The PDK used here is ASAP7 with modified .lib files: the timing, capacitance and power values were changed, while the .lef, .gds and wire RC files are unchanged. All results below are for the modified .lib, and differ from what the original PDK gives.

## config.mk

```make
export PLATFORM = asap7
export DESIGN_NAME = demux_1x16
export DESIGN_NICKNAME = d
export VERILOG_FILES = /design/src/rtl/alu_pkg.sv /design/src/rtl/demux_channel.sv /design/src/rtl/demux_1x16.sv
export SDC_FILE = /design/constraint.sdc
export NUM_CORES = 1
export LEC_CHECK = 0
export ABC_AREA = 1
export BUFFER_PORTS_ARGS = -buffer_cell BUFx4_ASAP7_75t_R
export CAP_MARGIN = 10
export CORE_MARGIN = 1
export CORE_UTILIZATION = 51
export CORNER = WC
export CTS_CLUSTER_DIAMETER = 15
export DETAILED_ROUTE_END_ITERATION = 8
export PLACE_DENSITY_LB_ADDON = 0.05
export SLEW_MARGIN = 20
export SYNTH_ARGS = -nofsm -noshare
export SYNTH_HDL_FRONTEND = slang
export SYNTH_SLANG_ARGS = --single-unit
export WC_NLDM_LIB_FILES = /design/modified/asap7sc7p5t_AO_RVT_SS_nldm_211120.lib /design/modified/asap7sc7p5t_INVBUF_RVT_SS_nldm_220122.lib /design/modified/asap7sc7p5t_OA_RVT_SS_nldm_211120.lib /design/modified/asap7sc7p5t_SIMPLE_RVT_SS_nldm_211120.lib /design/modified/asap7sc7p5t_SEQ_RVT_SS_nldm_220123.lib
```

## constraint.sdc

```tcl
# times in ps, capacitances in fF
create_clock -name clk -period 1479 [get_ports clk]
set_input_delay 0 -clock clk [delete_from_list [all_inputs] [get_ports clk]]
set_output_delay 0 -clock clk [all_outputs]
set_load 2 [all_outputs]
```

## src/rtl/alu_pkg.sv

```systemverilog
// Shared ALU datapath constants used by the result selector/distributor blocks.
package alu_pkg;

  localparam int unsigned ALU_WIDTH    = 16;
  localparam int unsigned ALU_SEL_W    = 4;
  localparam int unsigned ALU_CHANNELS = 2 ** ALU_SEL_W;

endpackage

```

## src/rtl/demux_channel.sv

```systemverilog
// One holding channel of the result distributor: a data register plus its full flag.
module demux_channel #(
  parameter int unsigned Width = 16
) (
  input  logic             clk_i,
  input  logic             rst_ni,
  input  logic             clr_i,
  input  logic             load_i,
  input  logic             ack_i,
  input  logic [Width-1:0] data_i,
  output logic [Width-1:0] data_o,
  output logic             full_o,
  output logic             full_d_o
);

  logic [Width-1:0] data_q, data_d;
  logic             full_q, full_d;

  // A load wins over an ack, so write+ack on the same channel keeps it full.
  always_comb begin
    data_d = data_q;
    full_d = full_q;
    if (clr_i) begin
      data_d = '0;
      full_d = 1'b0;
    end else if (load_i) begin
      data_d = data_i;
      full_d = 1'b1;
    end else if (ack_i) begin
      full_d = 1'b0;
    end
  end

  always_ff @(posedge clk_i or negedge rst_ni) begin
    if (!rst_ni) begin
      data_q <= '0;
      full_q <= 1'b0;
    end else begin
      data_q <= data_d;
      full_q <= full_d;
    end
  end

  assign data_o   = data_q;
  assign full_o   = full_q;
  assign full_d_o = full_d;

endmodule

```

## src/rtl/demux_1x16.sv

```systemverilog
// Registered 1-to-16 result distributor with per-channel full flags and acknowledge.
module demux_1x16
  import alu_pkg::*;
#(
  parameter int unsigned WIDTH = ALU_WIDTH,
  parameter int unsigned SEL_W = ALU_SEL_W
) (
  input  logic                        clk,
  input  logic                        rst_n,
  input  logic                        clr,
  input  logic                        in_valid,
  output logic                        in_ready,
  input  logic [WIDTH-1:0]            in_data,
  input  logic [SEL_W-1:0]            in_sel,
  output logic [(2**SEL_W)*WIDTH-1:0] y_out,
  output logic [(2**SEL_W)-1:0]       y_valid,
  input  logic [(2**SEL_W)-1:0]       y_ack,
  output logic [SEL_W:0]              occupancy
);

  localparam int unsigned NumCh = 2 ** SEL_W;

  logic             fire;
  logic [NumCh-1:0] load;
  logic [NumCh-1:0] full_d;
  logic [SEL_W:0]   occ_q, occ_d;

  assign in_ready = !clr && (!y_valid[in_sel] || y_ack[in_sel]);
  assign fire     = in_valid && in_ready;

  // Gating by fire keeps a don't-care select from disturbing any channel.
  always_comb begin
    load = '0;
    for (int k = 0; k < NumCh; k++) begin
      load[k] = fire && (in_sel == SEL_W'(k));
    end
  end

  for (genvar k = 0; k < NumCh; k++) begin : g_ch
    demux_channel #(
      .Width(WIDTH)
    ) u_ch (
      .clk_i   (clk),
      .rst_ni  (rst_n),
      .clr_i   (clr),
      .load_i  (load[k]),
      .ack_i   (y_ack[k]),
      .data_i  (in_data),
      .data_o  (y_out[k*WIDTH +: WIDTH]),
      .full_o  (y_valid[k]),
      .full_d_o(full_d[k])
    );
  end

  // Counting next-state flags keeps occupancy in step with y_valid.
  always_comb begin
    occ_d = '0;
    for (int k = 0; k < NumCh; k++) begin
      occ_d = occ_d + (SEL_W + 1)'(full_d[k]);
    end
  end

  always_ff @(posedge clk or negedge rst_n) begin
    if (!rst_n) begin
      occ_q <= '0;
    end else begin
      occ_q <= occ_d;
    end
  end

  assign occupancy = occ_q;

endmodule

```

## asap7_excerpts/config.mk

```make
# Excerpt of asap7/config.mk
# A value set with ?= is a default, which the design's own settings replace.
export DONT_USE_CELLS          = *x1p*_ASAP7* *xp*_ASAP7*
export DONT_USE_CELLS          += SDF* ICG*
export IO_PLACER_H             ?= M4
export IO_PLACER_V             ?= M5
export MIN_ROUTING_LAYER       ?= M2
export MIN_CLK_ROUTING_LAYER   ?= M4
export MAX_ROUTING_LAYER       ?= M7
```

## asap7_excerpts/tech.lef

```lef
# Excerpt of asap7/lef/asap7_tech_1x_201209.lef
LAYER M1
  TYPE ROUTING ;
  DIRECTION VERTICAL ;
  PITCH 0.036 ;
  WIDTH 0.018 ;
END M1
LAYER M2
  TYPE ROUTING ;
  DIRECTION HORIZONTAL ;
  WIDTH 0.018 ;
  PITCH 0.045 0.036 ;
END M2
LAYER M3
  TYPE ROUTING ;
  DIRECTION VERTICAL ;
  PITCH 0.036 ;
  WIDTH 0.018 ;
END M3
LAYER M4
  TYPE ROUTING ;
  DIRECTION HORIZONTAL ;
  PITCH 0.048 ;
  WIDTH 0.024 ;
END M4
LAYER M5
  TYPE ROUTING ;
  DIRECTION VERTICAL ;
  PITCH 0.048 ;
  WIDTH 0.024 ;
END M5
LAYER M6
  TYPE ROUTING ;
  DIRECTION HORIZONTAL ;
  PITCH 0.064 ;
  WIDTH 0.032 ;
END M6
LAYER M7
  TYPE ROUTING ;
  DIRECTION VERTICAL ;
  PITCH 0.064 ;
  WIDTH 0.032 ;
  TYPE ROUTING ;
  DIRECTION VERTICAL ;
END M7
# Excerpt of asap7/lef/asap7sc7p5t_28_R_1x_220121a.lef
SITE asap7sc7p5t
  CLASS CORE ;
  SIZE 0.054 BY 0.270 ;
END asap7sc7p5t
```

## asap7_excerpts/setRC.tcl

```tcl
# Excerpt of asap7/setRC.tcl
# kohm/um and fF/um, for estimates until the routed wires are extracted.
set_layer_rc -layer M2 -resistance 4.62311E-02 -capacitance 1.84542E-01
set_layer_rc -layer M3 -resistance 3.63251E-02 -capacitance 1.53955E-01
set_layer_rc -layer M4 -resistance 2.03083E-02 -capacitance 1.89434E-01
set_layer_rc -layer M5 -resistance 1.93005E-02 -capacitance 1.71593E-01
set_layer_rc -layer M6 -resistance 1.18619E-02 -capacitance 1.76146E-01
set_layer_rc -layer M7 -resistance 1.25311E-02 -capacitance 1.47030E-01
set_wire_rc -signal -resistance 3.23151E-02 -capacitance 1.73323E-01
set_wire_rc -clock -resistance 5.13971E-02 -capacitance 1.44549E-01
```

## asap7_excerpts/modified/cells.lib

```liberty
/* modified .lib (not the original values) */
/* An excerpt, not the whole library; the values are the modified ones that the flow read. Cells:
   for some kinds of gate, the type with the most instances after synthesis of the first run. Some
   cells of the worst setup path after synthesis of the first run are included. Delay tables are
   given for some arcs of that path, cut to the rows and columns near its slews and loads. Of an
   arc's conditions, only those that set its delay on the path are kept. The other tables are
   samples, cut to their first index points. Units and nominal conditions, the same in each file,
   are given once. Other cells, attributes and tables are omitted. */
/* /design/modified/asap7sc7p5t_AO_RVT_SS_nldm_211120.lib (modified) */
library (asap7sc7p5t_AO_RVT_SS_nldm_211120) {
  delay_model : table_lookup;
  capacitive_load_unit (1,ff);
  leakage_power_unit : "1pW";
  time_unit : "1ps";
  voltage_unit : "1V";
  nom_voltage : 0.63;
  lu_table_template (delay_template_7x7_x1) {
    variable_1 : input_net_transition;
    variable_2 : total_output_net_capacitance;
  }
  power_lut_template (power_template_7x7_x1) {
    variable_1 : input_transition_time;
    variable_2 : total_output_net_capacitance;
  }
  cell (AO21x1_ASAP7_75t_R) {
    area : 0.08748;
    leakage_power () {
      value : 829.696;
    }
    pin (Y) {
      direction : output;
      function : "(A1 * A2) + (B)";
      timing () {
        related_pin : "A2";
        timing_sense : positive_unate;
        timing_type : combinational;
        cell_fall (delay_template_7x7_x1) {
          index_1 ("5, 10, 20, 40");
          index_2 ("0.72, 1.44");
          values ( \
            "23.5173, 27.266", \
            "24.447, 28.2073", \
            "26.8151, 30.5666", \
            "31.5308, 35.2325" \
          );
        }
      }
      internal_power () {
        related_pin : "B";
        when : "(!A1 * !A2)";
        rise_power (power_template_7x7_x1) {
          index_1 ("5, 10, 20");
          index_2 ("0.72, 1.44");
          values ( \
            "0.118071, 0.121945", \
            "0.114651, 0.118674", \
            "0.108363, 0.111923" \
          );
        }
      }
    }
    pin (A1) {
      direction : input;
      capacitance : 0.493926;
    }
    pin (A2) {
      direction : input;
      capacitance : 0.507122;
    }
    pin (B) {
      direction : input;
      capacitance : 0.507975;
    }
  }
}
/* /design/modified/asap7sc7p5t_INVBUF_RVT_SS_nldm_220122.lib (modified) */
library (asap7sc7p5t_INVBUF_RVT_SS_nldm_211120) {
  lu_table_template (delay_template_7x7_x1) {
    variable_1 : input_net_transition;
    variable_2 : total_output_net_capacitance;
  }
  power_lut_template (power_template_7x7_x1) {
    variable_1 : input_transition_time;
    variable_2 : total_output_net_capacitance;
  }
  cell (BUFx2_ASAP7_75t_R) {
    area : 0.0729;
    leakage_power () {
      value : 1338.99;
    }
    pin (Y) {
      direction : output;
      function : "A";
      timing () {
        related_pin : "A";
        timing_sense : positive_unate;
        timing_type : combinational;
        cell_fall (delay_template_7x7_x1) {
          index_1 ("40, 80");
          index_2 ("2.88, 5.76");
          values ( \
            "38.8416, 45.6874", \
            "48.7644, 55.8737" \
          );
        }
      }
    }
    pin (A) {
      direction : input;
      capacitance : 0.430525;
    }
  }
  cell (INVx1_ASAP7_75t_R) {
    area : 0.04374;
    leakage_power () {
      value : 601.084;
    }
    pin (Y) {
      direction : output;
      function : "!A";
      timing () {
        related_pin : "A";
        timing_sense : negative_unate;
        timing_type : combinational;
        cell_fall (delay_template_7x7_x1) {
          index_1 ("80, 160, 320");
          index_2 ("1.44, 2.88, 5.76");
          values ( \
            "45.1569, 61.6389, 85.8816", \
            "61.4177, 84.1294, 118.541", \
            "83.2999, 115.211, 163.283" \
          );
        }
      }
      internal_power () {
        related_pin : "A";
        rise_power (power_template_7x7_x1) {
          index_1 ("5, 10");
          index_2 ("0.72, 1.44");
          values ( \
            "0.137106, 0.139223", \
            "0.133187, 0.136204" \
          );
        }
      }
    }
    pin (A) {
      direction : input;
      capacitance : 0.549828;
    }
  }
}
/* /design/modified/asap7sc7p5t_OA_RVT_SS_nldm_211120.lib (modified) */
library (asap7sc7p5t_OA_RVT_SS_nldm_211120) {
  lu_table_template (delay_template_7x7_x1) {
    variable_1 : input_net_transition;
    variable_2 : total_output_net_capacitance;
  }
  cell (OA21x2_ASAP7_75t_R) {
    area : 0.10206;
    pin (Y) {
      direction : output;
      function : "(A1 * B) + (A2 * B)";
      timing () {
        related_pin : "A1";
        timing_sense : positive_unate;
        timing_type : combinational;
        cell_fall (delay_template_7x7_x1) {
          index_1 ("20, 40");
          index_2 ("1.44, 2.88");
          values ( \
            "49.8596, 56.4939", \
            "55.7925, 62.383" \
          );
        }
      }
    }
    pin (A1) {
      direction : input;
      capacitance : 0.513005;
    }
    pin (A2) {
      direction : input;
      capacitance : 0.542924;
    }
    pin (B) {
      direction : input;
      capacitance : 0.531608;
    }
  }
  cell (OAI21x1_ASAP7_75t_R) {
    area : 0.11664;
    leakage_power () {
      value : 1718.29;
    }
    pin (Y) {
      direction : output;
      function : "(!A1 * !A2) + (!B)";
    }
    pin (A1) {
      direction : input;
      capacitance : 1.02824;
    }
    pin (A2) {
      direction : input;
      capacitance : 0.874367;
    }
    pin (B) {
      direction : input;
      capacitance : 1.16756;
    }
  }
}
/* /design/modified/asap7sc7p5t_SIMPLE_RVT_SS_nldm_211120.lib (modified) */
library (asap7sc7p5t_SIMPLE_RVT_SS_nldm_211120) {
  lu_table_template (delay_template_7x7_x1) {
    variable_1 : input_net_transition;
    variable_2 : total_output_net_capacitance;
  }
  cell (AND2x2_ASAP7_75t_R) {
    area : 0.08748;
    leakage_power () {
      value : 948.553;
    }
    pin (Y) {
      direction : output;
      function : "(A * B)";
      timing () {
        related_pin : "A";
        timing_sense : positive_unate;
        timing_type : combinational;
        cell_rise (delay_template_7x7_x1) {
          index_1 ("5, 10");
          index_2 ("1.44, 2.88");
          values ( \
            "34.5646, 41.4951", \
            "36.3063, 43.2335" \
          );
        }
      }
    }
    pin (A) {
      direction : input;
      capacitance : 0.398271;
    }
    pin (B) {
      direction : input;
      capacitance : 0.436445;
    }
  }
  cell (FAx1_ASAP7_75t_R) {
    area : 0.20412;
    leakage_power () {
      value : 2155.55;
    }
    pin (CON) {
      direction : output;
      function : "(!A * !B) + (!A * !CI) + (!B * !CI)";
      timing () {
        related_pin : "A";
        timing_sense : negative_unate;
        timing_type : combinational;
        when : "(!B * CI)";
        cell_fall (delay_template_7x7_x1) {
          index_1 ("20, 40, 80");
          index_2 ("0.72, 1.44, 2.88");
          values ( \
            "39.0512, 49.0128, 68.7635", \
            "47.3407, 57.444, 77.1569", \
            "59.8396, 71.7808, 93.4547" \
          );
        }
      }
    }
    pin (SN) {
      direction : output;
      function : "(A * B * !CI) + (A * !B * CI) + (!A * B * CI) + (!A * !B * !CI)";
    }
    pin (A) {
      direction : input;
      capacitance : 1.51328;
    }
    pin (B) {
      direction : input;
      capacitance : 1.65579;
    }
    pin (CI) {
      direction : input;
      capacitance : 1.25649;
    }
  }
  cell (NAND2x1_ASAP7_75t_R) {
    area : 0.08748;
    pin (Y) {
      direction : output;
      function : "(!A) + (!B)";
      timing () {
        related_pin : "B";
        timing_sense : negative_unate;
        timing_type : combinational;
        cell_fall (delay_template_7x7_x1) {
          index_1 ("40, 80");
          index_2 ("0.72, 1.44");
          values ( \
            "15.1551, 19.4879", \
            "19.3996, 25.3433" \
          );
        }
      }
    }
    pin (A) {
      direction : input;
      capacitance : 0.82316;
    }
    pin (B) {
      direction : input;
      capacitance : 0.822755;
    }
  }
  cell (NAND3x1_ASAP7_75t_R) {
    area : 0.16038;
    leakage_power () {
      value : 876.047;
    }
    pin (Y) {
      direction : output;
      function : "(!A) + (!B) + (!C)";
    }
    pin (A) {
      direction : input;
      capacitance : 1.07272;
    }
    pin (B) {
      direction : input;
      capacitance : 1.04229;
    }
    pin (C) {
      direction : input;
      capacitance : 0.996159;
    }
  }
  cell (NOR2x1_ASAP7_75t_R) {
    area : 0.08748;
    leakage_power () {
      value : 1014.4;
    }
    pin (Y) {
      direction : output;
      function : "(!A * !B)";
      timing () {
        related_pin : "B";
        timing_sense : negative_unate;
        timing_type : combinational;
        cell_fall (delay_template_7x7_x1) {
          index_1 ("20, 40");
          index_2 ("0.72, 1.44");
          values ( \
            "17.3144, 21.5947", \
            "23.0694, 28.8979" \
          );
        }
      }
    }
    pin (A) {
      direction : input;
      capacitance : 0.855587;
    }
    pin (B) {
      direction : input;
      capacitance : 0.869645;
    }
  }
  cell (OR2x2_ASAP7_75t_R) {
    area : 0.08748;
    leakage_power () {
      value : 1706.12;
    }
    pin (Y) {
      direction : output;
      function : "(A) + (B)";
      timing () {
        related_pin : "A";
        timing_sense : positive_unate;
        timing_type : combinational;
        cell_rise (delay_template_7x7_x1) {
          index_1 ("5, 10");
          index_2 ("1.44, 2.88, 5.76");
          values ( \
            "33.926, 40.8269, 53.3169", \
            "36.375, 43.2694, 55.7987" \
          );
        }
      }
    }
    pin (A) {
      direction : input;
      capacitance : 0.406809;
    }
    pin (B) {
      direction : input;
      capacitance : 0.418666;
    }
  }
  cell (TIEHIx1_ASAP7_75t_R) {
    area : 0.04374;
    leakage_power () {
      value : 0.947957;
    }
    pin (H) {
      direction : output;
      function : "1";
    }
  }
  cell (XOR2x2_ASAP7_75t_R) {
    area : 0.16038;
    leakage_power () {
      value : 2797.8;
    }
    pin (Y) {
      direction : output;
      function : "(A * !B) + (!A * B)";
      timing () {
        related_pin : "B";
        timing_sense : negative_unate;
        timing_type : combinational;
        when : "A";
        cell_rise (delay_template_7x7_x1) {
          index_1 ("80, 160, 320");
          index_2 ("1.44, 2.88");
          values ( \
            "99.17, 107.621", \
            "119.062, 127.609", \
            "146.166, 154.706" \
          );
        }
      }
    }
    pin (A) {
      direction : input;
      capacitance : 0.745584;
    }
    pin (B) {
      direction : input;
      capacitance : 0.793017;
    }
  }
}
/* /design/modified/asap7sc7p5t_SEQ_RVT_SS_nldm_220123.lib (modified) */
library (asap7sc7p5t_SEQ_RVT_SS_nldm_220123) {
  lu_table_template (delay_template_7x7) {
    variable_1 : input_net_transition;
    variable_2 : total_output_net_capacitance;
  }
  power_lut_template (passive_power_template_7x1) {
    variable_1 : input_transition_time;
  }
  cell (DFFASRHQNx1_ASAP7_75t_R) {
    area : 0.37908;
    leakage_power () {
      value : 2602.85;
    }
    pin (QN) {
      direction : output;
      function : "IQN";
      timing () {
        related_pin : "CLK";
        timing_sense : non_unate;
        timing_type : rising_edge;
        cell_fall (delay_template_7x7) {
          index_1 ("5, 10");
          index_2 ("0.72, 1.44");
          values ( \
            "92.3971, 103.153", \
            "94.504, 105.284" \
          );
        }
      }
    }
    pin (CLK) {
      direction : input;
      capacitance : 0.377564;
      internal_power () {
        when : "(!D * !RESETN * !SETN * !QN)";
        rise_power (passive_power_template_7x1) {
          index_1 ("5, 10");
          values ( \
            "0.220759, 0.219124" \
          );
        }
      }
    }
    pin (D) {
      direction : input;
      capacitance : 0.459196;
    }
    pin (RESETN) {
      direction : input;
      capacitance : 0.612502;
    }
    pin (SETN) {
      direction : input;
      capacitance : 0.892977;
    }
    ff (IQN,IQNN) {
      clear : "!SETN";
      clocked_on : "CLK";
      next_state : "!D";
      preset : "!RESETN";
    }
  }
}
```

(results with the modified .lib)
The excerpt's cells in the synthesized netlist of the first run
Instances and area: INVx1 (count 303, area of all instances 13.253 sq um); DFFASRHQNx1 (count 277, area of all instances 105.005 sq um); AO21x1 (count 170, area of all instances 14.872 sq um); AND2x2 (count 97, area of all instances 8.486 sq um); BUFx2 (count 73, area of all instances 5.322 sq um); OAI21x1 (count 68, area of all instances 7.932 sq um); NAND3x1 (count 66, area of all instances 10.585 sq um); NOR2x1 (count 41, area of all instances 3.587 sq um); NAND2x1 (count 36, area of all instances 3.149 sq um); OA21x2 (count 12, area of all instances 1.225 sq um); FAx1 (count 10, area of all instances 2.041 sq um); OR2x2 (count 5, area of all instances 0.437 sq um); XOR2x2 (count 3, area of all instances 0.481 sq um); TIEHIx1 (count 1, area of all instances 0.044 sq um); other types (19) (count 224, area of all instances 23.022 sq um); total (count 1386, area of all instances 199.440 sq um).

Slew, load and delay along the worst setup path after synthesis of the first run
OpenSTA, ideal clock, no wires.

Path type: register -> register. Launch clock arrival: 0.0 ps.

Arc by arc: DFFASRHQNx1 (pins CLK to QN, edges rise to fall, slew at the input 0.0 ps, output load 1.40 fF, cell delay 100.5 ps, arrival at the output 100.5 ps); INVx1 (pins A to Y, edges fall to rise, slew at the input 51.0 ps, output load 1.25 fF, cell delay 38.4 ps, arrival at the output 138.9 ps); NAND2x1 (pins B to Y, edges rise to fall, slew at the input 45.3 ps, output load 0.51 fF, cell delay 14.4 ps, arrival at the output 153.3 ps); AO21x1 (pins A2 to Y, edges fall to fall, slew at the input 15.7 ps, output load 0.99 fF, cell delay 27.2 ps, arrival at the output 180.5 ps); AOI21x1 (pins A1 to Y, edges fall to rise, slew at the input 14.8 ps, output load 0.87 fF, cell delay 14.6 ps, arrival at the output 195.1 ps); NOR2x1 (pins B to Y, edges rise to fall, slew at the input 24.5 ps, output load 0.82 fF, cell delay 19.3 ps, arrival at the output 214.4 ps); NAND2x1 (pins B to Y, edges fall to rise, slew at the input 21.0 ps, output load 1.78 fF, cell delay 21.4 ps, arrival at the output 235.8 ps); AOI211x1 (pins A2 to Y, edges rise to fall, slew at the input 31.5 ps, output load 7.87 fF, cell delay 75.8 ps, arrival at the output 311.6 ps); NAND2x2 (pins B to Y, edges fall to rise, slew at the input 131.7 ps, output load 7.02 fF, cell delay 60.6 ps, arrival at the output 372.2 ps); NOR2x2 (pins B to Y, edges rise to fall, slew at the input 72.4 ps, output load 5.24 fF, cell delay 47.3 ps, arrival at the output 419.6 ps); BUFx2 (pins A to Y, edges fall to fall, slew at the input 49.8 ps, output load 4.44 fF, cell delay 45.0 ps, arrival at the output 464.6 ps); OA21x2 (pins A1 to Y, edges fall to fall, slew at the input 26.1 ps, output load 1.71 fF, cell delay 52.9 ps, arrival at the output 517.5 ps); (+3 left out); FAx1 (pins A to CON, edges rise to fall, slew at the input 57.8 ps, output load 2.13 fF, cell delay 73.7 ps, arrival at the output 771.6 ps); FAx1 (pins CON to SN, edges fall to rise, slew at the input 100.0 ps, output load 0.55 fF, cell delay 55.6 ps, arrival at the output 827.2 ps); INVx1 (pins A to Y, edges rise to fall, slew at the input 85.0 ps, output load 1.51 fF, cell delay 47.0 ps, arrival at the output 874.2 ps); FAx1 (pins A to CON, edges fall to rise, slew at the input 49.8 ps, output load 0.55 fF, cell delay 59.9 ps, arrival at the output 934.0 ps); FAx1 (pins CON to SN, edges rise to fall, slew at the input 86.7 ps, output load 0.55 fF, cell delay 47.5 ps, arrival at the output 981.5 ps); INVx1 (pins A to Y, edges fall to rise, slew at the input 62.3 ps, output load 1.25 fF, cell delay 41.8 ps, arrival at the output 1023.3 ps); FAx1 (pins CI to CON, edges rise to fall, slew at the input 49.7 ps, output load 2.96 fF, cell delay 84.8 ps, arrival at the output 1108.1 ps); FAx1 (pins CON to SN, edges fall to rise, slew at the input 116.9 ps, output load 0.55 fF, cell delay 58.7 ps, arrival at the output 1166.8 ps); INVx1 (pins A to Y, edges rise to fall, slew at the input 84.9 ps, output load 2.49 fF, cell delay 58.5 ps, arrival at the output 1225.2 ps); NAND2x1 (pins A to Y, edges fall to rise, slew at the input 62.6 ps, output load 1.51 fF, cell delay 34.1 ps, arrival at the output 1259.3 ps); FAx1 (pins A to CON, edges rise to fall, slew at the input 37.9 ps, output load 1.23 fF, cell delay 53.7 ps, arrival at the output 1313.0 ps); XOR2x2 (pins B to Y, edges fall to rise, slew at the input 133.8 ps, output load 0.46 fF, cell delay 106.7 ps, arrival at the output 1419.7 ps).

Arrival: 1419.7 ps. Data required time: 1436.1 ps. Setup slack: 16.4 ps.

(results with the modified .lib)
==> impl_metrics.yaml, run 1 <==
sta:
  slew_violations: 0
  slew_headroom_pct: 14.8
  worstMarginPinSlew_ps: 273
  setup_slack_ps: 106
  tns_ps: 0
  clock_skew_ps: 7.01
  fmax_ghz: 0.728
  period_share_pct: 92.9
  hold_viol_final: 0
  rsz0062_at_grt: "no"
  setup-violations-final: 0
  min_period_ps: 1373
detailed_routing:
  final_antenna_net_count: 0
  first_pass_iters: 5
  route.detailed.drc: 0
  wl_per_cell_um: 2.38
  vias: 14600
  wl_um: 5210
  via_per_inst: 6.68
  drt-initial-drc-count: 347
hold_path:
  min_path_type: "primary input to flip-flop"
clock_tree:
  clk_latency_ps: 114
  clockBufferDepth: 3
  clk_pin_slew_ps: 18
  h-tree-depth: 2
  cts_tree: "built"
  root_buffer: "BUFx4"
  clock_sinks: 277
  cts_made_buffers: 38
layout:
  area.growth.synth_to_final_pct: 28.5
  fin_nets: 2075
  n_antenna_cell: 0
  drive_gt1_share_pct: 33.1
  postLayoutCoreUtil_pct: 66.9
  post-route-cell-area_um2: 256
placed_design:
  gp_congestion: 0.576
  dpl.hpwl_um: 3580
  port-buffer-count: 317
  dpl_cell_area_um2: 241
  preCtsSetupSlack_ps: -10.4
setup_path:
  worst_setup_path_end_kind: "flip-flop"
  crit_path_max_fanout: 4
  required_ps: 1557
  max_stage_delay_ps: 159
  path_class: "flip-flop to flip-flop"
  start_kind: "flip-flop"
  critPathSlowestCell: "FAx1"
  cp_common_cell: "FAx1"
  arrival_ps: 1451
  path_cells: "INVx2 -> NAND2x1 -> AO21x1 -> AOI21x1 -> NOR2x1 -> NAND2x1 -> AOI211x1 -> BUFx6f -> NAND2x2 -> NOR2x2 -> OA21x2 -> FAx1 -> INVx1 -> FAx1 -> INVx1 -> FAx1 -> INVx1 -> FAx1 -> INVx1 -> BUFx3 -> NAND2x1 -> FAx1 -> XOR2x2"
synth:
  syn_area_um2: 199
  synthCells: 1386
  synth_seq_cells: 277
  ys_types: 33
  synth.yosys.warnings: 1
  synth_area_per_cell_um2: 0.144
  synth.yosys.seq_area_share_pct: 52.7
floorplanning:
  fp-row-count: 72
  fp.coreArea_um2: 383
  dieWidth_um: 21.8
  die_area_um2: 474
  die_h_um: 21.8
  ios: 318
  initial_core_util_pct: 52.1
global_routing:
  grt_max_degree: 104
  grt_first_pass_wirelength_um: 7810
  overflow: 0
  grt.total_usage_pct: 13.1
  grt_pass1_vias: 13200
pwr:
  p_comb_share_pct: 14.0
  p_int_mw: 0.179
  switching_share_pct: 30.6
  vdd_ir_drop_max_uv: 417
  power.leakage_nw: 2340
  p_per_area_nw_per_um2: 1020
  seqPwrFrac_pct: 40.2
  p_sw_mw: 0.0799
  p_total_mw: 0.261
  clock_power_share_pct: 45.8
run_status:
  status: "complete, no violations"
flow_run:
  cap_violations: 0
## power by group through the flow
stage	clock, mW	sequential [mW]	combinational (mW)
final	0.120	0.105	0.0365
after global routing	0.127	0.105	0.0384
after CTS	0.120	0.105	0.0361
after detailed placement	0	0.107	0.0340
after global placement	0	0.107	0.0340
after floorplan	0	0.107	0.0226
## state kept, by name, indices dropped and copies added (netlist names)
name / count
g_ch.u_ch.data_o: 256
occupancy: 5
g_ch.u_ch.full_o: 16
## critical path, delay by kind of cell (launching register included)
kind	cells	cell delay, ps
adders and majority gates	5	573
buffers and inverters	7	288
and+or+nand+nor	6	133
AOI/OAI and AO/OA	4	131
DFF	1	117
xor gates and xnor gates	1	90
## metrics by stage
stage                     std cells  hold slack (ps)
after global routing           2192            0.362
after floorplan                1662            -32.5
after detailed placement       2041             18.6
after CTS                      2184            0.156
after global placement         2041             18.1
final                          2192             8.35
## timing repair
action,CTS,global route
pin swaps,2,5
setup buffers,2,3
hold endpoints to repair,242,5
hold buffers,78,3
setup endpoints to repair,2,3
## synthesized netlist by cell type
cell type,number,area share [%]
AO21x2,27,1.4
AO31x2,1,0.12
AOI211x1,1,0.088
AND2x2,97,4.3
BUFx3,9,0.39
OAI21x1,68,4.0
BUFx6f,6,0.44
INVx1,303,6.6
NOR2x1,41,1.8
XNOR2x2,1,0.080
INVx2,10,0.29
INVx3,3,0.11
DFFASRHQNx1,277,53
INVx4,5,0.22
TIEHIx1,1,0.022
OA21x2,12,0.61
OR2x2,5,0.22
INVx11,1,0.095
FAx1,10,1.0
BUFx4f,11,0.64
BUFx2,73,2.7
INVx5,2,0.10
BUFx12f,2,0.26
AO21x1,170,7.5
XOR2x2,3,0.24
OR3x1,4,0.18
NOR2x2,17,1.2
OR4x1,1,0.051
AND3x1,97,4.3
AOI21x1,21,1.2
NAND3x1,66,5.3
NAND2x1,36,1.6
NAND2x2,5,0.37
## cells by family (layout without fill, tap and decap cells)
group                      count (synthesis)  count (layout)  synth area share [%]
and+or+nand+nor                          369             369                  19.2
AOI/OAI and AO/OA                        300             300                  14.9
DFF                                      277             277                  52.7
buffers and inverters                    425             811                  11.9
other                                      1             277                0.0219
xor gates and xnor gates                   4               4                 0.322
adders and majority gates                 10              10                  1.02
## area by class of cell
cell class / count / area, um2
inverters: 324 / 14.9
clock inverters: 2 / 0.175
tie cells: 277 / 12.1
well taps: 144 / 4.20
clock buffers: 61 / 8.28
repair buffers: 424 / 40.9
fillers: 2121 / 127
flip-flops and latches: 277 / 105
multi-input cells: 683 / 70.7
## layout by cell type (no fill, tap or decap), drive strengths merged
cell type  instances
INV              326
AO31               1
XNOR2              1
FA                10
AOI21             21
OR2                5
XOR2               3
DFFASRHQN        277
OAI21             68
NAND2             41
AOI211             1
NOR2              58
AO21             197
BUF              485
OR4                1
AND2              97
OA21              12
OR3                4
NAND3             66
AND3              97
TIEHI            277
## final timing paths
kind	slack, ps	cells after the start	endpoint	startpoint
max reg2reg	106	23	occupancy[2]	g_ch[6].u_ch.full_o
min in group asynchronous	18	6	g_ch[15].u_ch.data_o[10]	rst_n
min reg2reg	112	2	g_ch[14].u_ch.data_o[1]	g_ch[14].u_ch.data_o[1]
min	8	5	g_ch[8].u_ch.full_o	in_sel[2]
max	106	23	occupancy[2]	g_ch[6].u_ch.full_o
max in group asynchronous	1359	7	g_ch[1].u_ch.data_o[0]	rst_n
## routing by layer
layer	wire (um)	up-vias	global-route usage, %
M2	1800	8064	30.4
M4	656	248	4.66
M1	-	5205	-
M5	208	2	3.30
M7	0	-	0
M3	2540	1120	26.3
M6	0	0	0
(Power assumes the default switching activity.)
==> run 2: changes to the inputs <==
CORE_MARGIN = default   (was 1)
CORE_UTILIZATION = 61   (was 51)
clock period = 1656 ps   (was 1479 ps; I/O delays follow)
(results with the modified .lib)
==> run 2 against run 1 <==
  * Worst hold slack worse by 3.2 ps
  * Sequential share of layout area is 0.27 points higher
  * Routed wire length is 4.8% lower
  * Critical endpoint unchanged
==> impl_metrics.yaml, run 2 (synthesis results as in run 1) <==
pwr:
  seqPwrFrac_pct: 40.6
  p_sw_mw: 0.0699
  p_comb_share_pct: 14.0
  vdd_ir_drop_max_uv: 471
  p_int_mw: 0.158
  p_per_area_nw_per_um2: 905
  clock_power_share_pct: 45.4
  p_total_mw: 0.230
  switching_share_pct: 30.3
  power.leakage_nw: 2320
setup_path:
  worst_setup_path_end_kind: "flip-flop"
  required_ps: 1731
  arrival_ps: 1631
  start_kind: "flip-flop"
  path_class: "flip-flop to flip-flop"
  crit_path_max_fanout: 18
clock_tree:
  clk_latency_ps: 113
  clockBufferDepth: 3
  clk_pin_slew_ps: 18
  clock_sinks: 277
  cts_hold_buf: 77
  postCtsSetupBuffers: 0
  cts_made_buffers: 37
  cts_tree: "built"
  root_buffer: "BUFx4"
  h-tree-depth: 2
placed_design:
  dpl.hpwl_um: 3390
  port-buffer-count: 317
  gp_congestion: 0.575
detailed_routing:
  final_antenna_net_count: 0
  route.detailed.drc: 0
  drt-initial-drc-count: 408
  wl_per_cell_um: 2.29
  first_pass_iters: 4
  via_per_inst: 6.88
  wl_um: 4960
  vias: 14900
sta:
  slew_violations: 0
  period_share_pct: 94.0
  setup-violations-final: 0
  slew_headroom_pct: 22.6
  clock_skew_ps: 7.53
  worstMarginPinSlew_ps: 248
  tns_ps: 0
  fmax_ghz: 0.643
  min_period_ps: 1556
  rsz0062_at_grt: "no"
  hold_viol_final: 0
layout:
  drive_gt1_share_pct: 32.5
  final_common_cell: "BUFx4"
  largest_register_ffs: 256
  ff_latch_area_um2: 105
  multiInputGateArea_um2: 70.7
  fillers: 1570
  area.growth.synth_to_final_pct: 27.7
  fin_nets: 2061
  final_cell_mix: "BUFx4 (321), INVx1 (302), DFFASRHQNx1 (277), TIEHIx1 (277), AO21x1 (170)"
  n_antenna_cell: 0
hold_path:
  min_path_type: "primary input to flip-flop"
floorplanning:
  initial_core_util_pct: 62.1
  die_area_um2: 403
  fp-row-count: 66
  ios: 318
  die_h_um: 20.1
  fp.coreArea_um2: 321
  dieWidth_um: 20.1
global_routing:
  grt_max_degree: 112
  grt.total_usage_pct: 14.6
  overflow: 0
  grt_pass1_vias: 13500
  grt_first_pass_wirelength_um: 7460
flow_run:
  cap_violations: 0
run_status:
  status: "complete, no violations"
[run 2: changes by cell type in the layout (fill, tap and decap cells not counted), sizes merged]
cell  previous run  this run
BUF            485       470
INV            326       325
[run 2: path summary, 6_finish.rpt]
path,slack (ps),cells past startpoint,endpoint,from
min,5,3,g_ch[0].u_ch.data_o[8],in_data[8]
max reg2reg,100,21,occupancy[2],g_ch[13].u_ch.full_o
min in group asynchronous,6,6,g_ch[8].u_ch.data_o[8],rst_n
max in group asynchronous,1558,6,g_ch[13].u_ch.data_o[11],rst_n
min reg2reg,112,2,g_ch[13].u_ch.data_o[10],g_ch[13].u_ch.data_o[10]
max,100,21,occupancy[2],g_ch[13].u_ch.full_o
[run 2: critical path, cell delays in order, from the launching register on]
cell and delay [ps]:
DFFASRHQNx1 113, INVx1 45, NAND2x1 17, AO21x1 28, AOI21x1 16, NOR2x1 21, NAND2x1 23, AOI211x1 85
NAND2x2 68, NOR2x2 79, OA21x2 74, FAx1 153, INVx1 51, FAx1 112, INVx1 45, FAx1 100
INVx1 48, FAx1 186, INVx1 76, NAND2x1 27, FAx1 68, XOR2x2 79
[run 2: stage by stage]
stage	instances	hold slack [ps]	utilization, %	area [um2]	worst slack, ps
2_1_floorplan	1662	-32.5	-	212	193
3_3_place_gp	2023	14.4	74.8	240	143
3_5_place_dp	2023	14.3	74.8	240	103
4_1_cts	2160	0.627	79.1	254	95.2
5_1_grt	2164	0.605	79.2	255	32.6
6_report	2164	5.12	79.2	255	100
[run 2: layout make-up]
type	count	share of cell area [%]
Sequential cell	277	41.2
Tap cell	132	1.51
Clock buffer	59	3.21
Clock inverter	1	0.0344
Multi-Input combinational cell	683	27.8
Inverter	324	5.86
Timing Repair Buffer	411	15.6
Tie cell	277	4.76
[run 2: metal layers]
metal	routed length, um	vias up	global-route usage [%]
M1	-	5175	-
M2	1550	8168	33.5
M3	2480	1305	30.3
M4	725	249	4.54
M5	200	0	3.43
M6	0	0	0
M7	0	-	0
[run 2: power by group through the flow]
| stage | registers [mW] | logic [mW] | clock network (mW) |
|---|---|---|---|
| floorplan | 0.0953 | 0.0203 | 0 |
| global placement | 0.0954 | 0.0299 | 0 |
| detailed placement | 0.0955 | 0.0301 | 0 |
| CTS | 0.0937 | 0.0317 | 0.104 |
| global route | 0.0937 | 0.0337 | 0.109 |
| finish | 0.0936 | 0.0323 | 0.105 |
==> run 3: changes to the inputs <==
CORE_UTILIZATION = 62   (was 61)
PLACE_DENSITY = 0.85   (was default)
PLACE_DENSITY_LB_ADDON = default   (was 0.05)
SYNTH_HIERARCHICAL = 1   (was default)
SYNTH_MINIMUM_KEEP_SIZE = 0   (was default)
(results with the modified .lib)
==> run 3 against run 2 <==
  * Final cell count up 16%
  * First-iteration DRC count down 28%
  * Core utilization down 1.6 points
  * Largest power group unchanged
==> impl_metrics.yaml, run 3 <==
layout:
  drive_gt1_share_pct: 42.1
  final_common_cell: "NAND2x1"
  postLayoutCoreUtil_pct: 77.7
  fillers: 1818
  final_cell_mix: "NAND2x1 (444), BUFx4 (320), DFFASRHQNx1 (277), TIEHIx1 (277), INVx2 (275)"
  area.growth.synth_to_final_pct: 24.1
  fin_nets: 2399
  largest_register_ffs: 256
  n_antenna_cell: 0
  finalNonFillerCells: 2520
detailed_routing:
  first_pass_iters: 4
  wl_m2_um: 1710
  vias: 16600
  route.detailed.drc: 0
  wl_per_cell_um: 2.24
  drt-initial-drc-count: 295
  wl_um: 5650
  route.m4.wl_um: 779
  via_per_inst: 6.57
  m3_length_um: 2920
  final_antenna_net_count: 0
setup_path:
  max_stage_delay_ps: 197
  worst_setup_path_end_kind: "flip-flop"
  required_ps: 1733
  critPathSlowestCell: "FAx1"
  path_class: "flip-flop to flip-flop"
  regToRegSetupSlack_ps: 107
  start_kind: "flip-flop"
  arrival_ps: 1626
  rr_worst_depth: 23
  path_buf_inv: 8
  cp_common_cell: "INVx1"
  critPathTopFamily: "adder cells"
  crit_path_max_fanout: 9
  path_depth: 23
  path_cells: "INVx2 -> NAND2x1 -> AO21x1 -> AOI21x1 -> NOR2x1 -> NAND2x1 -> AOI21x1 -> NAND3x2 -> NOR2x1 -> INVx4 -> AOI21x1 -> INVx1 -> FAx1 -> INVx1 -> FAx1 -> INVx1 -> FAx1 -> INVx1 -> FAx1 -> NAND2x1 -> INVx1 -> FAx1 -> INVx1"
synth:
  yosysTopAreaCellShare_pct: 43.0
  syn_area_um2: 244
  synthTopCellsByCount: "NAND2x1 (444), DFFASRHQNx1 (277), INVx2 (275)"
  synth_area_per_cell_um2: 0.150
  synth.yosys.seq_area_share_pct: 43.0
  synthArstFlopShare_pct: 100
  yosysMostFrequentCell: "NAND2x1"
  synth.yosys.warnings: 48
  ys_types: 26
  netlist_top_cells_area: "DFFASRHQNx1 (43%), NAND2x1 (16%), NAND3x1 (8.5%)"
  ys.flop_type: "DFFASRHQNx1"
  synth_top_area_cell: "DFFASRHQNx1"
  synth_seq_cells: 277
  synthCells: 1634
clock_tree:
  postCtsSetupBuffers: 0
  cts_tree: "built"
  root_buffer: "BUFx4"
  clockBufferDepth: 3
  clk_pin_slew_ps: 18
  clock_sinks: 277
  cts_made_buffers: 38
  clk_latency_ps: 120
  h-tree-depth: 2
floorplanning:
  fp-row-count: 73
  ios: 318
  die_h_um: 21.9
  dieWidth_um: 21.9
  fp.coreArea_um2: 391
  die_area_um2: 478
  initial_core_util_pct: 62.6
pwr:
  power.leakage_nw: 2940
  p_per_area_nw_per_um2: 790
  vdd_ir_drop_max_uv: 391
global_routing:
  grt_max_degree: 107
  grt.total_usage_pct: 14.4
  overflow: 0
  grt_first_pass_wirelength_um: 8640
  top_usage_layer: "M2"
  use_m4_pct: 4.31
  use_m3_pct: 30.4
  global_route.usage.m2_pct: 31.7
  grt_pass1_vias: 15600
sta:
  slew_headroom_pct: 17.7
  tns_ps: 0
  setup-violations-final: 0
  fmax_ghz: 0.646
  min_period_ps: 1549
  slew_violations: 0
  hold_viol_final: 0
  clock_skew_ps: 9.89
  rsz0062_at_grt: "no"
  period_share_pct: 93.5
  worstMarginPinSlew_ps: 263
placed_design:
  place_inst: 2326
  gp_congestion: 0.579
  dpl.hpwl_um: 3920
  port-buffer-count: 317
run_status:
  status: "complete, no violations"
hold_path:
  worstHoldPathCells: 8
  min_path_type: "primary input to flip-flop"
flow_run:
  cap_violations: 0
-- run 3: cell types whose count changed in the layout (fill, tap and decap cells not counted), sizes merged, moves of 64 or more --
| cell | delta |
|---|---|
| AND3 | -97 |
| AO21 | -188 |
| NAND3 | +67 |
| AND2 | -96 |
| OAI21 | -64 |
| NAND2 | +531 |
| AOI21 | +136 |
-- run 3: path summary, 6_finish.rpt --
check | to | startpoint
max | occupancy[1] | g_ch[3].u_ch/full_o
min | g_ch[13].u_ch/full_o | y_ack[13]
max reg2reg | occupancy[1] | g_ch[3].u_ch/full_o
min reg2reg | g_ch[5].u_ch/data_o[9] | g_ch[5].u_ch/data_o[9]
max in group asynchronous | g_ch[3].u_ch/data_o[5] | rst_n
min in group asynchronous | g_ch[6].u_ch/data_o[0] | rst_n
-- run 3: what timing repair did --
item	in CTS	in global routing
hold endpoints to repair	379	14
setup endpoints to repair	0	0
hold buffers	122	4
-- run 3: worst register-to-register path: stages (launching register included) --
cell,delay [ps]
DFFASRHQNx1,108
INVx2,39
NAND2x1,15
AO21x1,29
AOI21x1,17
NOR2x1,22
NAND2x1,20
AOI21x1,46
NAND3x2,42
NOR2x1,39
INVx4,48
AOI21x1,25
INVx1,39
FAx1,128
INVx1,46
FAx1,147
INVx1,54
FAx1,135
INVx1,47
FAx1,197
NAND2x1,47
INVx1,42
FAx1,141
INVx1,36
-- run 3: layout make-up --
| cell class | count | area [um2] | area share [%] |
|---|---|---|---|
| clock buffers | 63 | 8.85 | 2.92 |
| clock inverters | 1 | 0.0729 | 0.0240 |
| inverters | 352 | 20.9 | 6.89 |
| multi-input cells | 935 | 107 | 35.2 |
| flip-flops and latches | 277 | 105 | 34.6 |
| well taps | 146 | 4.26 | 1.40 |
| tie cells | 277 | 12.1 | 3.99 |
| repair buffers | 469 | 45.4 | 15.0 |
-- run 3: cells by family after synthesis --
| logic type | count (synthesis) | share of synthesized area [%] |
|---|---|---|
| compound gates | 170 | 8.00 |
| xor+xnor | 7 | 0.459 |
| fa+ha+maj | 10 | 0.805 |
| buf+inv | 405 | 13.1 |
| flops | 277 | 43.0 |
| other cells | 17 | 0.304 |
| simple gates | 748 | 34.4 |
-- run 3: report_power, final --
| part | switching [mW] | total [mW] | internal, mW |
|---|---|---|---|
| clock network | 0.0503 | 0.111 | 0.0606 |
| logic | 0.0251 | 0.0377 | 0.0101 |
| registers | 0.000546 | 0.0910 | 0.0901 |
| total | 0.0759 | 0.240 | 0.161 |
-- run 3: metrics by stage --
stage                     power (mW)  area, um2  setup slack, ps  hold slack, ps
after floorplan                0.115        256              208           -32.5
after global placement         0.126        284              141            25.2
after detailed placement       0.126        284             93.9            27.6
after CTS                      0.239        302             93.6            1.86
after global routing           0.248        303             10.7            1.48
final                          0.240        303              107            8.28
-- run 3: per-layer routing --
| metal | part of all wire [%] | vias up |
|---|---|---|
| M7 | 0 | - |
| M6 | 0 | 0 |
| M5 | 4.1 | 0 |
| M4 | 14 | 254 |
| M3 | 52 | 1304 |
| M2 | 30 | 9055 |
| M1 | - | 5941 |
